[config.mk]
export PLATFORM = ihp-sg13g2
export DESIGN_NAME = smm_tile_accum
export DESIGN_NICKNAME = d
export VERILOG_FILES = /design/src/rtl/smm_pkg.sv /design/src/rtl/smm_lane_add.sv /design/src/rtl/smm_tile_accum.sv
export SDC_FILE = /design/constraint.sdc
export NUM_CORES = 1
export LEC_CHECK = 0
export ABC_CLOCK_PERIOD_IN_PS = 7800
export CAP_MARGIN = 15
export CORE_ASPECT_RATIO = 0.7
export CORE_MARGIN = 20
export CORE_UTILIZATION = 40
export DETAILED_ROUTE_END_ITERATION = 8
export DONT_BUFFER_PORTS = 1
export PLACE_DENSITY = 0.67
export RECOVER_POWER = 50
export SLEW_MARGIN = 0
export SYNTH_ARGS = -nofsm -noshare
export SYNTH_HDL_FRONTEND = slang
export SYNTH_SLANG_ARGS = --single-unit
[constraint.sdc]
create_clock -name clk -period 7.8 [get_ports clk]
set_input_delay 1.17 -clock clk [delete_from_list [all_inputs] [get_ports clk]]
set_output_delay 1.17 -clock clk [all_outputs]
set_load 0.005 [all_outputs]
[src/rtl/smm_pkg.sv]
`default_nettype none
// ---------------------------------------------------------------------------
// smm_pkg : shared lane geometry and state encodings for the Strassen datapath
// rev 1.0
// ---------------------------------------------------------------------------
package smm_pkg;

   localparam int BLOCKSIZE = 32;
   localparam int NLANES    = 4;

   localparam logic [0:0] c_acc_idle  = 1'b0;
   localparam logic [0:0] c_acc_run   = 1'b1;
   localparam logic [0:0] c_out_empty = 1'b0;
   localparam logic [0:0] c_out_full  = 1'b1;

   // Low bit of lane j in a packed tile; lane 0 sits in the LSBs.
   function automatic int lane_lo(input int lane, input int width);
      return lane * width;
   endfunction

endpackage
`default_nettype wire

[src/rtl/smm_lane_add.sv]
`default_nettype none
// ---------------------------------------------------------------------------
// smm_lane_add : lane-wise modular adder, no carry between lanes
// rev 1.0
// ---------------------------------------------------------------------------
module smm_lane_add
   import smm_pkg::*;
#(
   parameter int LANEW = BLOCKSIZE,
   parameter int LANES = NLANES
) (
   input  logic [LANES*LANEW-1:0] a,
   input  logic [LANES*LANEW-1:0] b,
   output logic [LANES*LANEW-1:0] sum
);

   for (genvar j = 0; j < LANES; j++) begin : g_lane
      assign sum[lane_lo(j, LANEW) +: LANEW] =
         a[lane_lo(j, LANEW) +: LANEW] + b[lane_lo(j, LANEW) +: LANEW];
   end

endmodule
`default_nettype wire

[src/rtl/smm_tile_accum.sv]
`default_nettype none
// ---------------------------------------------------------------------------
// smm_tile_accum : sums KTILES partial-product tiles into one output tile
// rev 1.0
// ---------------------------------------------------------------------------
module smm_tile_accum #(
   parameter int BLOCKSIZE = smm_pkg::BLOCKSIZE,
   parameter int DATAWIDTH = smm_pkg::NLANES * BLOCKSIZE,
   parameter int KTILES    = 4,
   parameter int CNTW      = 16
) (
   input  logic                 clk,
   input  logic                 rst,
   input  logic                 in_valid,
   output logic                 in_ready,
   input  logic [DATAWIDTH-1:0] in_data,
   input  logic                 flush,
   output logic                 out_valid,
   input  logic                 out_ready,
   output logic [DATAWIDTH-1:0] out_data,
   output logic [CNTW-1:0]      out_count
);
   import smm_pkg::*;

   localparam int              c_kw     = (KTILES > 1) ? $clog2(KTILES) : 1;
   localparam logic [c_kw-1:0] c_k_last = c_kw'(KTILES - 1);
   localparam logic [c_kw-1:0] c_k_one  = c_kw'(1);

   logic [DATAWIDTH-1:0] r_acc;
   logic [DATAWIDTH-1:0] r_out_data;
   logic [DATAWIDTH-1:0] w_acc_base;
   logic [DATAWIDTH-1:0] w_sum;
   logic [c_kw-1:0]      r_k_cnt;
   logic [CNTW-1:0]      r_out_count;
   logic [0:0]           w_acc_state;
   logic [0:0]           r_out_state;
   logic [0:0]           w_out_state_nxt;
   logic                 w_last;
   logic                 w_accept;
   logic                 w_done;
   logic                 w_out_hs;

   // An idle accumulator loads the incoming word rather than adding to stale data.
   assign w_acc_state = (r_k_cnt == '0) ? c_acc_idle : c_acc_run;
   assign w_acc_base  = (w_acc_state == c_acc_idle) ? '0 : r_acc;

   smm_lane_add #(
      .LANEW (BLOCKSIZE),
      .LANES (DATAWIDTH / BLOCKSIZE)
   ) u_lane_add (
      .a   (w_acc_base),
      .b   (in_data),
      .sum (w_sum)
   );

   assign w_last   = (r_k_cnt == c_k_last);
   assign in_ready = !flush && !(w_last && out_valid && !out_ready);
   assign w_accept = in_valid && in_ready;
   assign w_done   = w_accept && w_last;
   assign w_out_hs = out_valid && out_ready;

   always_ff @(posedge clk or posedge rst) begin
      if (rst) begin
         r_acc   <= '0;
         r_k_cnt <= '0;
      end else if (flush) begin
         r_acc   <= '0;
         r_k_cnt <= '0;
      end else if (w_accept) begin
         r_acc   <= w_last ? '0 : w_sum;
         r_k_cnt <= w_last ? '0 : r_k_cnt + c_k_one;
      end
   end

   always_ff @(posedge clk or posedge rst) begin
      if (rst) begin
         r_out_data  <= '0;
         r_out_count <= '0;
      end else if (w_done) begin
         r_out_data  <= w_sum;
         r_out_count <= r_out_count + 1'b1;
      end
   end

   always_ff @(posedge clk or posedge rst) begin
      if (rst) r_out_state <= c_out_empty;
      else     r_out_state <= w_out_state_nxt;
   end

   // A completion in the handshake cycle keeps the register full: no bubble.
   always_comb begin
      w_out_state_nxt = r_out_state;
      if (w_done)        w_out_state_nxt = c_out_full;
      else if (w_out_hs) w_out_state_nxt = c_out_empty;
   end

   always_comb begin
      out_valid = (r_out_state == c_out_full);
   end

   assign out_data  = r_out_data;
   assign out_count = r_out_count;

endmodule
`default_nettype wire

==> key figures, run 1 <==
Routing
  – Initial DRC Count: approximately 1,200
  – Drt drc: 0
  – DR vias/cell: 6.75
  – Metal2 WL: between 40,000 and 50,000 µm
  – Avg WL per Cell: 30.6 µm
  – Pre-antenna DRT Iters: 5
  – Routed wire length: 95,900 µm
  – Routed vias: 21,200
  – DR WL Metal4: 2090 µm
  – Metal3 WL: 48,400 µm
  – Antenna viol nets, final: 0

Cells and area
  – Share of cells above drive strength 1: 2.14%
  – Area Overhead vs Synth: 0.174%
  – Final nets: 3,265
  – Filler cells: 6,432
  – ANT cells: 0
  – Final std cells w/o fill: roughly 3,100

Power and ir drop
  – Clock power share: between 30 and 40%
  – Total power: 4.28 mW
  – Sequential power share: 52.6%
  – Sw Share: 22.7%
  – Int Power: 3.30 mW
  – Switch Pwr: about 970 µW
  – Power per cell area: 102 mW/mm²
  – Comb power frac: about 14%
  – Max IR drop VDD: approximately 1800 µV
  – Static leakage: roughly 3900 nW

Global route
  – Global Route Usage Sum: 9.07%
  – Pin count of the biggest net entering global routing: 16
  – Initial antenna violation count: 0
  – Vias in the first global route: 21,000
  – Total grt overflow: 0
  – First-pass GRT wire length: between 100,000 and 150,000 µm

Timing
  – Setup TNS: 0 ns
  – Crit path time final: 3.73 ns
  – Max-slew headroom: 74.7%
  – RSZ-0062 raised after global routing: no
  – Slew Limit Fails: 0
  – Final Setup Violations: 0
  – Final Cycle Share: 47.9%
  – Worst slew pin tran: 0.635 ns
  – Max Fclk: 268 MHz
  – Clock skew: 0.00741 ns
  – Fin. Hold Viols: 0
  – Max-fanout violation count: 0

Clocking
  – Clk sink count: roughly 280
  – Clock buffer count from CTS: 44
  – TritonCTS clock tree: built
  – Htree depth: 3
  – Hold buffers post-CTS: 0
  – CTS clock-pin slew for the worst setup and hold paths: approximately 0.020 ns
  – Clk Latency, worst-skew pair: ~0.28 ns
  – Max clock buf depth: 3
  – Post-CTS Resized: 0
  – CTS Root Buffer Type: buf_16
  – Post CTS Setup Buffer Count: 0

Logic synthesis
  – Top_reg_cell synth: dfrbpq_1
  – Syn Inst Count: around 3,300
  – Mapped Avg Cell Area: 12.8 µm²
  – Leading area contributor after synthesis: dfrbpq_1
  – Yosys warns: 1
  – Seq/Total Area, Yosys: 32.3%
  – Synth area leaders: dfrbpq_1, o21ai_1, nand2_1
  – #FFs+latches synth: 275
  – Yosys top cell area share: 32.3%
  – Net Count, Synth: ~3,400
  – Synth Cell Area: 0.0417 mm²
  – Synth cell types: 38

Placement
  – Inst Count DP: 3,086
  – Post-DP HPWL: 76,700 µm
  – Buffers on Ports: 0
  – GPL Wtd Cong: 0.532

Worst setup path
  – Setup CP Type: in -> reg
  – Worst-path fanout max: 8
  – CP arrival: between 3 and 4 ns
  – Setup crit start kind: primary input
  – CP Data Required Time: 7.96 ns
  – Crit end category: register

Floorplanning
  – Placement row count: 70
  – Core area: 0.102 mm²
  – Tapcell count: 0
  – Initial cell density of the core: 40.9%
  – Die area: 0.132 mm²
  – Die Wd: 426 µm
  – # IOs: 279
  – Die height: 310 µm

Run
  – Max-cap violation count: 0

Status
  – Status: complete, no violations

Worst hold path
  – Worst min-delay path class: reg -> reg
synth_stat cells (11+ instances only):
cell type and count:
a21o_1 44, a21oi_1 167, a221oi_1 36, a22oi_1 131, and2_1 91, and3_1 27, buf_1 314, buf_2 47
buf_4 14, buf_8 26, dfrbpq_1 275, inv_1 136, nand2_1 455, nand2b_1 43, nand3_1 123, nand3b_1 18
nand4_1 43, nor2_1 187, nor2b_1 108, nor3_1 56, nor4_1 21, o21ai_1 518, or2_1 38, or3_1 11
xnor2_1 168, xor2_1 109
power groups by stage:
stage                     Sequential, mW  Clock [mW]  Combinational [mW]
final                               2.25        1.41               0.618
after global routing                2.27        1.48               0.689
after CTS                           2.26        1.42               0.613
after detailed placement            2.27           0               0.611
after global placement              2.27           0               0.601
after floorplan                     2.21           0               0.594
cell type report:
cell class | count | area [µm²] | share of cell area, %
multi-input cells | 2430 | 23500 | 56.3
repair buffers | 245 | 1780 | 4.26
flip-flops and latches | 275 | 13500 | 32.3
clock buffers | 50 | 2270 | 5.43
inverters | 136 | 740 | 1.77
cell usage in the layout, fill, tap and decap left out, drive strengths merged:
cell and count:
and2 91, nand2 457, xor2 109, nand3b 18, inv 136, or3 15
nand4 43, nor2 189, a221oi 36, nand2b 43, a21o 44, or4 7
xnor2 168, a22oi 131, o21ai 518, a21oi 169, dfrbpq 275, and4 7
and3 27, mux2 7, nor3 58, or2 40, nor2b 108, nor4 22
nand3 123, buf 295
sequential cells by signal, indices dropped and copies added, names as in the netlist:
signal,flops
r_k_cnt,2
out_valid,1
out_data,128
r_acc,128
out_count,16
through the flow:
| stage | setup slack, ns | hold WS (ns) | instance area (µm²) | util (%) |
|---|---|---|---|---|
| 6_report | 4.07 | 0.293 | 41800 | 41.0 |
| 5_1_grt | 3.73 | 0.310 | 41800 | 41.0 |
| 4_1_cts | 4.08 | 0.299 | 41800 | 41.0 |
| 3_5_place_dp | 3.81 | 0.286 | 39500 | 38.7 |
| 3_3_place_gp | 3.90 | 0.289 | 39500 | 38.7 |
| 2_1_floorplan | 1.78 | 0.268 | 41700 | - |
worst max-delay path: stages:
cell      delay (ns)
and2_1          0.14
a21oi_1         0.13
o21ai_1         0.17
a21o_1          0.16
a22oi_1         0.08
a221oi_1        0.41
o21ai_1         0.20
a22oi_1         0.12
nand3b_1        0.12
a221oi_1        0.16
a221oi_1        0.46
or2_1           0.28
o21ai_1         0.10
or4_1           0.20
worst paths after layout:
path                                   start            end  slack, ns  cells after the start
worst max-delay path             in_data[96]  out_data[122]       4.07                     14
worst min-delay path            out_data[35]   out_data[35]       0.29                      2
worst max register to register    r_k_cnt[1]   out_data[95]       4.10                     21
worst min register to register  out_data[35]   out_data[35]       0.29                      2
max in group asynchronous                rst      r_acc[40]       4.88                      7
min in group asynchronous                rst      r_acc[88]       1.23                      1
kinds of logic after synthesis:
| family | after synthesis | synth area share (%) |
|---|---|---|
| AND/OR/NAND/NOR | 1248 | 25.5 |
| XOR/XNOR | 277 | 9.64 |
| multiplexers | 7 | 0.309 |
| buffers and inverters | 547 | 11.3 |
| flip-flops | 275 | 32.3 |
| AO/OA/AOI/OAI | 898 | 21.0 |
metal layers:
layer | up-vias | GRT usage (%) | part of all wire [%]
Metal1 | 10800 | - | -
Metal2 | 9925 | 19.5 | 47
Metal3 | 396 | 16.9 | 51
Metal4 | 9 | 0 | 2.2
Metal5 | - | 0 | 0.075
Power figures use the tool's default switching activity.
==> run 2, diff against run 1 <==
ABC_CLOCK_PERIOD_IN_PS = 3280   (was 7800)
PLACE_DENSITY = 0.69   (was 0.67)
clock period = 3.28 ns   (was 7.8 ns; I/O delays follow)
==> run 2 against run 1 <==
Die area unchanged. Core utilization rose by 0.39 points. Sequential power up 140%. First-iteration DRC count is 1.3% lower. Count of clock-buffer cells in the layout is the same. Total power increased by 140%. Clock skew is 0.0070 ns higher. Global-route usage is 0.26 points higher.
==> key figures, run 2 (synthesis gave the netlist of run 1 again) <==
Status
  – Status: complete, no violations

Clocking
  – Htree depth: 3 (unchanged)
  – Hold buffers post-CTS: 0 (unchanged)
  – TritonCTS clock tree: built
  – Max clock buf depth: 3 (unchanged)
  – Clk Latency, worst-skew pair: 0.29 ns (about the same)
  – Clock buffer count from CTS: 44 (unchanged)
  – CTS Root Buffer Type: buf_16
  – CTS clock-pin slew for the worst setup and hold paths: 0.03 ns (about the same)
  – Clk sink count: 275 (unchanged)

Timing
  – Final Cycle Share: approximately 92%
  – Worst slew pin tran: 0.683 ns (+0.0487 ns)
  – Clock skew: 0.0144 ns (+0.00695 ns)
  – Setup ws final: 0.273 ns (-3.79 ns)
  – RSZ-0062 raised after global routing: no
  – Worst hold slack: 0.267 ns (-0.0262 ns)
  – Crit path time final: 3.01 ns
  – Max-slew headroom: 72.7% (-1.9 points)
  – Max-fanout violation count: 0 (unchanged)
  – Setup TNS: 0 ns (unchanged)
  – Fin. Hold Viols: 0 (unchanged)
  – Max Fclk: about 330 MHz
  – Final Setup Violations: 0 (unchanged)
  – Slew Limit Fails: 0 (unchanged)

Worst setup path
  – Crit end category: register
  – Reg2reg setup slack: 0.27 ns (-3.83 ns)
  – CP Depth: 15 (+1)
  – R2R Path End: out_data[122]
  – CP peak stage delay: 0.33 ns (-0.13 ns)
  – Setup crit start kind: register
  – CP Data Required Time: 3.45 ns (-4.51 ns)
  – Worst Reg2Reg Path Length in Cells: 15 (-29%)
  – Worst r2r src: r_k_cnt[0]
  – CP arrival: 3.18 ns (-0.72 ns)
  – CP cell instances: or2_1 > buf_2 > buf_1 > and2_1 > a22oi_1 > a221oi_1 > buf_1 > o21ai_1 > a22oi_1 > nand3b_1 > a221oi_1 > a221oi_1 > or2_1 > o21ai_1 > or4_1
  – Most Frequent Cell on Critical Path: a221oi_1
  – Crit path buffers/inverters: 3 (+3)
  – Setup CP Type: reg -> reg
  – Slowest CP cell: a221oi_1
  – Top delay family on crit path: compound AO/OA/AOI/OAI gates
  – Worst-path fanout max: 8 (unchanged)

Global route
  – Layer with the highest usage: Metal2
  – First-pass GRT wire length: 147,000 µm (+2.5%)
  – GR Util Metal3: 17.1% (+0.14 points)
  – Total grt overflow: 0 (unchanged)
  – Metal2 Usage GRT: 20.4% (+0.91 points)
  – GR Util Metal4: 0.0944% (+0.094 points)
  – Vias in the first global route: 20,800 (-0.95%)
  – Global Route Usage Sum: 9.33% (+0.26 points)
  – Pin count of the biggest net entering global routing: 16 (unchanged)
  – Initial antenna violation count: 0 (unchanged)

Floorplanning
  – Core area: 0.102 mm² (unchanged)
  – Die height: 310 µm (unchanged)
  – Placement row count: 70 (unchanged)
  – Tapcell count: 0 (unchanged)
  – Initial cell density of the core: 40.9% (unchanged)
  – Die Wd: 426 µm (unchanged)
  – Die area: 0.132 mm² (unchanged)
  – # IOs: 279 (unchanged)

Cells and area
  – Area Overhead vs Synth: 1.12%
  – Multi-input logic area: 0.0235 mm² (unchanged)
  – Post-Route Utilization: 41.3% (+0.39 points)
  – Most frequent cells in the layout: o21ai_1, nand2_1, dfrbpq_1, buf_1, nor2_1
  – Filler cells: 6,418 (-0.22%)
  – Commonest non-fill, non-tap cell in the layout: o21ai_1
  – Share of cells above drive strength 1: 2.99% (+0.86 points)
  – Sequential standard cell area: 0.0135 mm² (about the same)
  – Final instance area: 0.0422 mm² (+0.95%)
  – Final nets: 3,303 (+1.2%)
  – ANT cells: 0 (unchanged)

Routing
  – Avg WL per Cell: 31.0 µm (+1.5%)
  – Routed wire length: 98,500 µm (+2.7%)
  – DR WL Metal4: 3020 µm (+44%)
  – Metal3 WL: 49,000 µm (+1.1%)
  – DR vias/cell: 6.75 (about the same)
  – Antenna viol nets, final: 0 (unchanged)
  – Metal2 WL: 46,400 µm (+2.5%)
  – Routed vias: 21,400 (+1.3%)
  – Initial DRC Count: 1,152 (-1.3%)
  – Drt drc: 0 (unchanged)
  – Pre-antenna DRT Iters: 5 (unchanged)

Placement
  – Pre-CTS WS: 0.159 ns (-3.65 ns)
  – Buffers on Ports: 0 (unchanged)
  – GPL Wtd Cong: 0.532 (about the same)
  – Post-DP HPWL: 78,500 µm (+2.4%)
  – DP Area: 0.0399 mm² (+0.91%)

Worst hold path
  – Worst min-delay path class: in -> reg
  – Hold Path Origin: flush
  – Worst hold endpoint: r_acc[32]
  – WHS Path Cells: 1 (-1)

Run
  – Max-cap violation count: 0 (unchanged)

Power and ir drop
  – Power per cell area: 242 mW/mm² (+140%)
  – Static leakage: 3920 nW (-0.55%)
  – Max IR drop VDD: 5020 µV (+180%)
==> run 2: how the worst max path moves through the flow <==
stage	start	slack (ns)	to
detailed placement	in_data[96]	0.16	out_data[122]
CTS	r_k_cnt[0]	0.14	out_data[63]
floorplan	rst	0.23	out_count[0]
global route	r_k_cnt[0]	0.01	out_data[93]
finish	r_k_cnt[0]	0.27	out_data[122]
global placement	in_data[96]	0.22	out_data[122]
==> run 2: layout make-up <==
class | instances | area share, %
multi-input cells | 2430 | 55.8
flip-flops and latches | 275 | 32.0
repair buffers | 283 | 5.15
clock buffers | 50 | 5.38
inverters | 136 | 1.76
==> run 2: metrics by stage <==
| step | std cells | total power, mW |
|---|---|---|
| 6_report | 3174 | 10.2 |
| 2_1_floorplan | 3252 | 6.64 |
| 3_5_place_dp | 3119 | 6.88 |
| 3_3_place_gp | 3119 | 6.85 |
| 4_1_cts | 3169 | 10.3 |
| 5_1_grt | 3174 | 10.6 |
==> run 2: per-layer routing <==
metal,up-vias,part of all wire (%)
Metal4,6,3.1
Metal5,-,0.073
Metal2,10000,47
Metal1,10900,-
Metal3,492,50
==> run 2: timing repair <==
action / 4_1_cts / 5_1_grt
endpoints found under the setup margin: 0 / 10
endpoints found under the hold margin: 0 / 0
setup buffers: 0 / 5
resized for setup: 0 / 2
==> run 2: report_power, final <==
part           internal (mW)  total, mW  switching (mW)
registers               5.07       5.36           0.281
logic                  0.580       1.49           0.914
clock network           2.22       3.37            1.15
==> run 3, diff against run 2 <==
PLACE_DENSITY = unset   (was 0.69)
SKIP_LAST_GASP = 1   (was unset)
==> run 3 against run 2 <==
Core utilization barely moved. Critical endpoint is now out_data[95]. Global-route usage fell by 0.088 points. Die area did not move. Clock skew fell by 0.0035 ns. Maximum frequency fell by 0.97%. Sequential power barely moved. Register-to-register slack got worse by 0.03 ns. Highest routed layer unchanged. Critical path type unchanged. Total power barely moved.
==> key figures, run 3 (synthesis gave the netlist of run 1 again) <==
Status
  – Status: complete, no violations

Floorplanning
  – Die Wd: 426 µm (unchanged)
  – Die area: 0.132 mm² (unchanged)
  – Tapcell count: 0 (unchanged)
  – # IOs: 279 (unchanged)
  – Placement row count: 70 (unchanged)
  – Initial cell density of the core: 40.9% (unchanged)
  – Die height: 310 µm (unchanged)
  – Core area: 0.102 mm² (unchanged)

Routing
  – Avg WL per Cell: 30.7 µm (-1.0%)
  – Initial DRC Count: 1,186 (+3.0%)
  – Drt drc: 0 (unchanged)
  – Pre-antenna DRT Iters: 5 (unchanged)
  – Antenna viol nets, final: 0 (unchanged)
  – Routed wire length: 97,600 µm (-0.90%)
  – Routed vias: 21,300 (-0.65%)
  – DR vias/cell: 6.70 (-0.75%)

Worst setup path
  – CP cell instances: or2_1 > buf_2 > buf_1 > buf_1 > buf_1 > buf_1 > buf_1 > o21ai_1 > nand3_1 > o21ai_1 > and2_1 > a221oi_1 > o21ai_1 > o21ai_1 > mux2_1 > nor2_1 > xnor2_1 > o21ai_1
  – CP arrival: 3.19 ns (about the same)
  – CP Data Required Time: 3.44 ns (about the same)
  – CP peak stage delay: 0.25 ns (-0.08 ns)
  – Setup crit start kind: register
  – Crit end category: register
  – Setup CP Type: reg -> reg
  – Reg2reg setup slack: 0.24 ns (-0.03 ns)
  – Slowest CP cell: dfrbpq_1
  – Top delay family on crit path: buffers and inverters
  – Crit path buffers/inverters: 6 (+3)
  – Worst-path fanout max: 8 (unchanged)

Cells and area
  – ANT cells: 0 (unchanged)
  – Post-Route Utilization: 41.4% (about the same)
  – Share of cells above drive strength 1: 2.86% (-0.13 points)
  – Final nets: 3,306 (+0.091%)
  – Area Overhead vs Synth: 1.14% (about the same)
  – Most frequent cells in the layout: o21ai_1, nand2_1, dfrbpq_1, buf_1, nor2_1
  – Filler cells: 6,424 (+0.093%)
  – Commonest non-fill, non-tap cell in the layout: o21ai_1

Clocking
  – Max clock buf depth: 3 (unchanged)
  – Clk sink count: 275 (unchanged)
  – TritonCTS clock tree: built
  – CTS Root Buffer Type: buf_16
  – Clk Latency, worst-skew pair: 0.29 ns (about the same)
  – Hold buffers post-CTS: 0 (unchanged)
  – Clock buffer count from CTS: 44 (unchanged)
  – Htree depth: 3 (unchanged)
  – CTS clock-pin slew for the worst setup and hold paths: 0.03 ns (about the same)

Timing
  – Max-fanout violation count: 0 (unchanged)
  – Final Cycle Share: 92.6% (+0.89 points)
  – RSZ-0062 raised after global routing: no
  – Worst slew pin tran: 0.557 ns (-0.127 ns)
  – Clock skew: 0.0109 ns (-0.00347 ns)
  – Max Fclk: 329 MHz (-0.97%)
  – Setup ws final: 0.244 ns (-0.0293 ns)
  – Crit path time final: 3.04 ns (+0.0293 ns)
  – Max-slew headroom: 77.8% (+5.0 points)
  – Final Setup Violations: 0 (unchanged)
  – Fin. Hold Viols: 0 (unchanged)
  – Setup TNS: 0 ns (unchanged)
  – Slew Limit Fails: 0 (unchanged)

Global route
  – Pin count of the biggest net entering global routing: 16 (unchanged)
  – Global Route Usage Sum: 9.24% (-0.088 points)
  – Vias in the first global route: 21,200 (+1.8%)
  – First-pass GRT wire length: 146,000 µm (-0.52%)
  – Initial antenna violation count: 0 (unchanged)
  – Total grt overflow: 0 (unchanged)

Worst hold path
  – Worst min-delay path class: in -> reg

Power and ir drop
  – Power per cell area: 242 mW/mm² (about the same)
  – Max IR drop VDD: 4780 µV (-4.9%)
  – Total power: 10.2 mW (about the same)
  – Static leakage: 3930 nW (+0.11%)

Placement
  – GPL Wtd Cong: 0.531 (-0.23%)
  – Pre-CTS WS: 0.204 ns (+0.0451 ns)
  – Buffers on Ports: 0 (unchanged)
  – Post-DP HPWL: 78,200 µm (-0.49%)

Run
  – Max-cap violation count: 0 (unchanged)
run 3: changes by cell type in the layout (fill, tap and decap cells not counted):
cell and change:
buf_1 +5, buf_2 -4, buf_4 +4, buf_8 -2
dfrbpq_1 +2, dfrbpq_2 -2
run 3: layout make-up:
| class | count | area, µm² | share of cell area, % |
|---|---|---|---|
| Multi-Input combinational cell | 2430 | 23500 | 55.7 |
| Sequential cell | 275 | 13500 | 31.9 |
| Clock buffer | 50 | 2270 | 5.38 |
| Timing Repair Buffer | 286 | 2180 | 5.18 |
| Inverter | 136 | 740 | 1.76 |
run 3: stage by stage:
| step | hold WS, ns | std cells | cell area, µm² |
|---|---|---|---|
| final | 0.270 | 3177 | 42200 |
| after global routing | 0.217 | 3177 | 42200 |
| after CTS | 0.203 | 3173 | 42200 |
| after detailed placement | 0.280 | 3123 | 39900 |
| after global placement | 0.276 | 3123 | 39900 |
| after floorplan | 0.268 | 3252 | 41700 |
run 3: final timing paths:
check / cells past startpoint / end / from
min in group asynchronous: 1 / out_data[105] / rst
setup / recovery: 18 / out_data[95] / r_k_cnt[0]
max in group asynchronous: 5 / out_data[90] / rst
setup reg to reg: 18 / out_data[95] / r_k_cnt[0]
hold reg to reg: 2 / r_acc[16] / r_acc[16]
hold / removal: 1 / r_acc[96] / flush
run 3: layer usage:
metal / track usage (%) / up-vias / wire length, µm
Metal2: 20.3 / 9889 / 46300
Metal1: - / 10900 / -
Metal4: 0 / 9 / 2760
Metal5: 0 / - / 66
Metal3: 16.9 / 485 / 48500
run 3: repair_timing:
item                                   CTS  global route
setup endpoints to repair                0             3
resized for setup                        0             0
endpoints found under the hold margin    0             0
setup buffers                            0             4
run 3: where the power goes:
group / switching (mW) / internal (mW)
Combinational: 0.919 / 0.578
Clock: 1.15 / 2.22
Sequential: 0.281 / 5.07
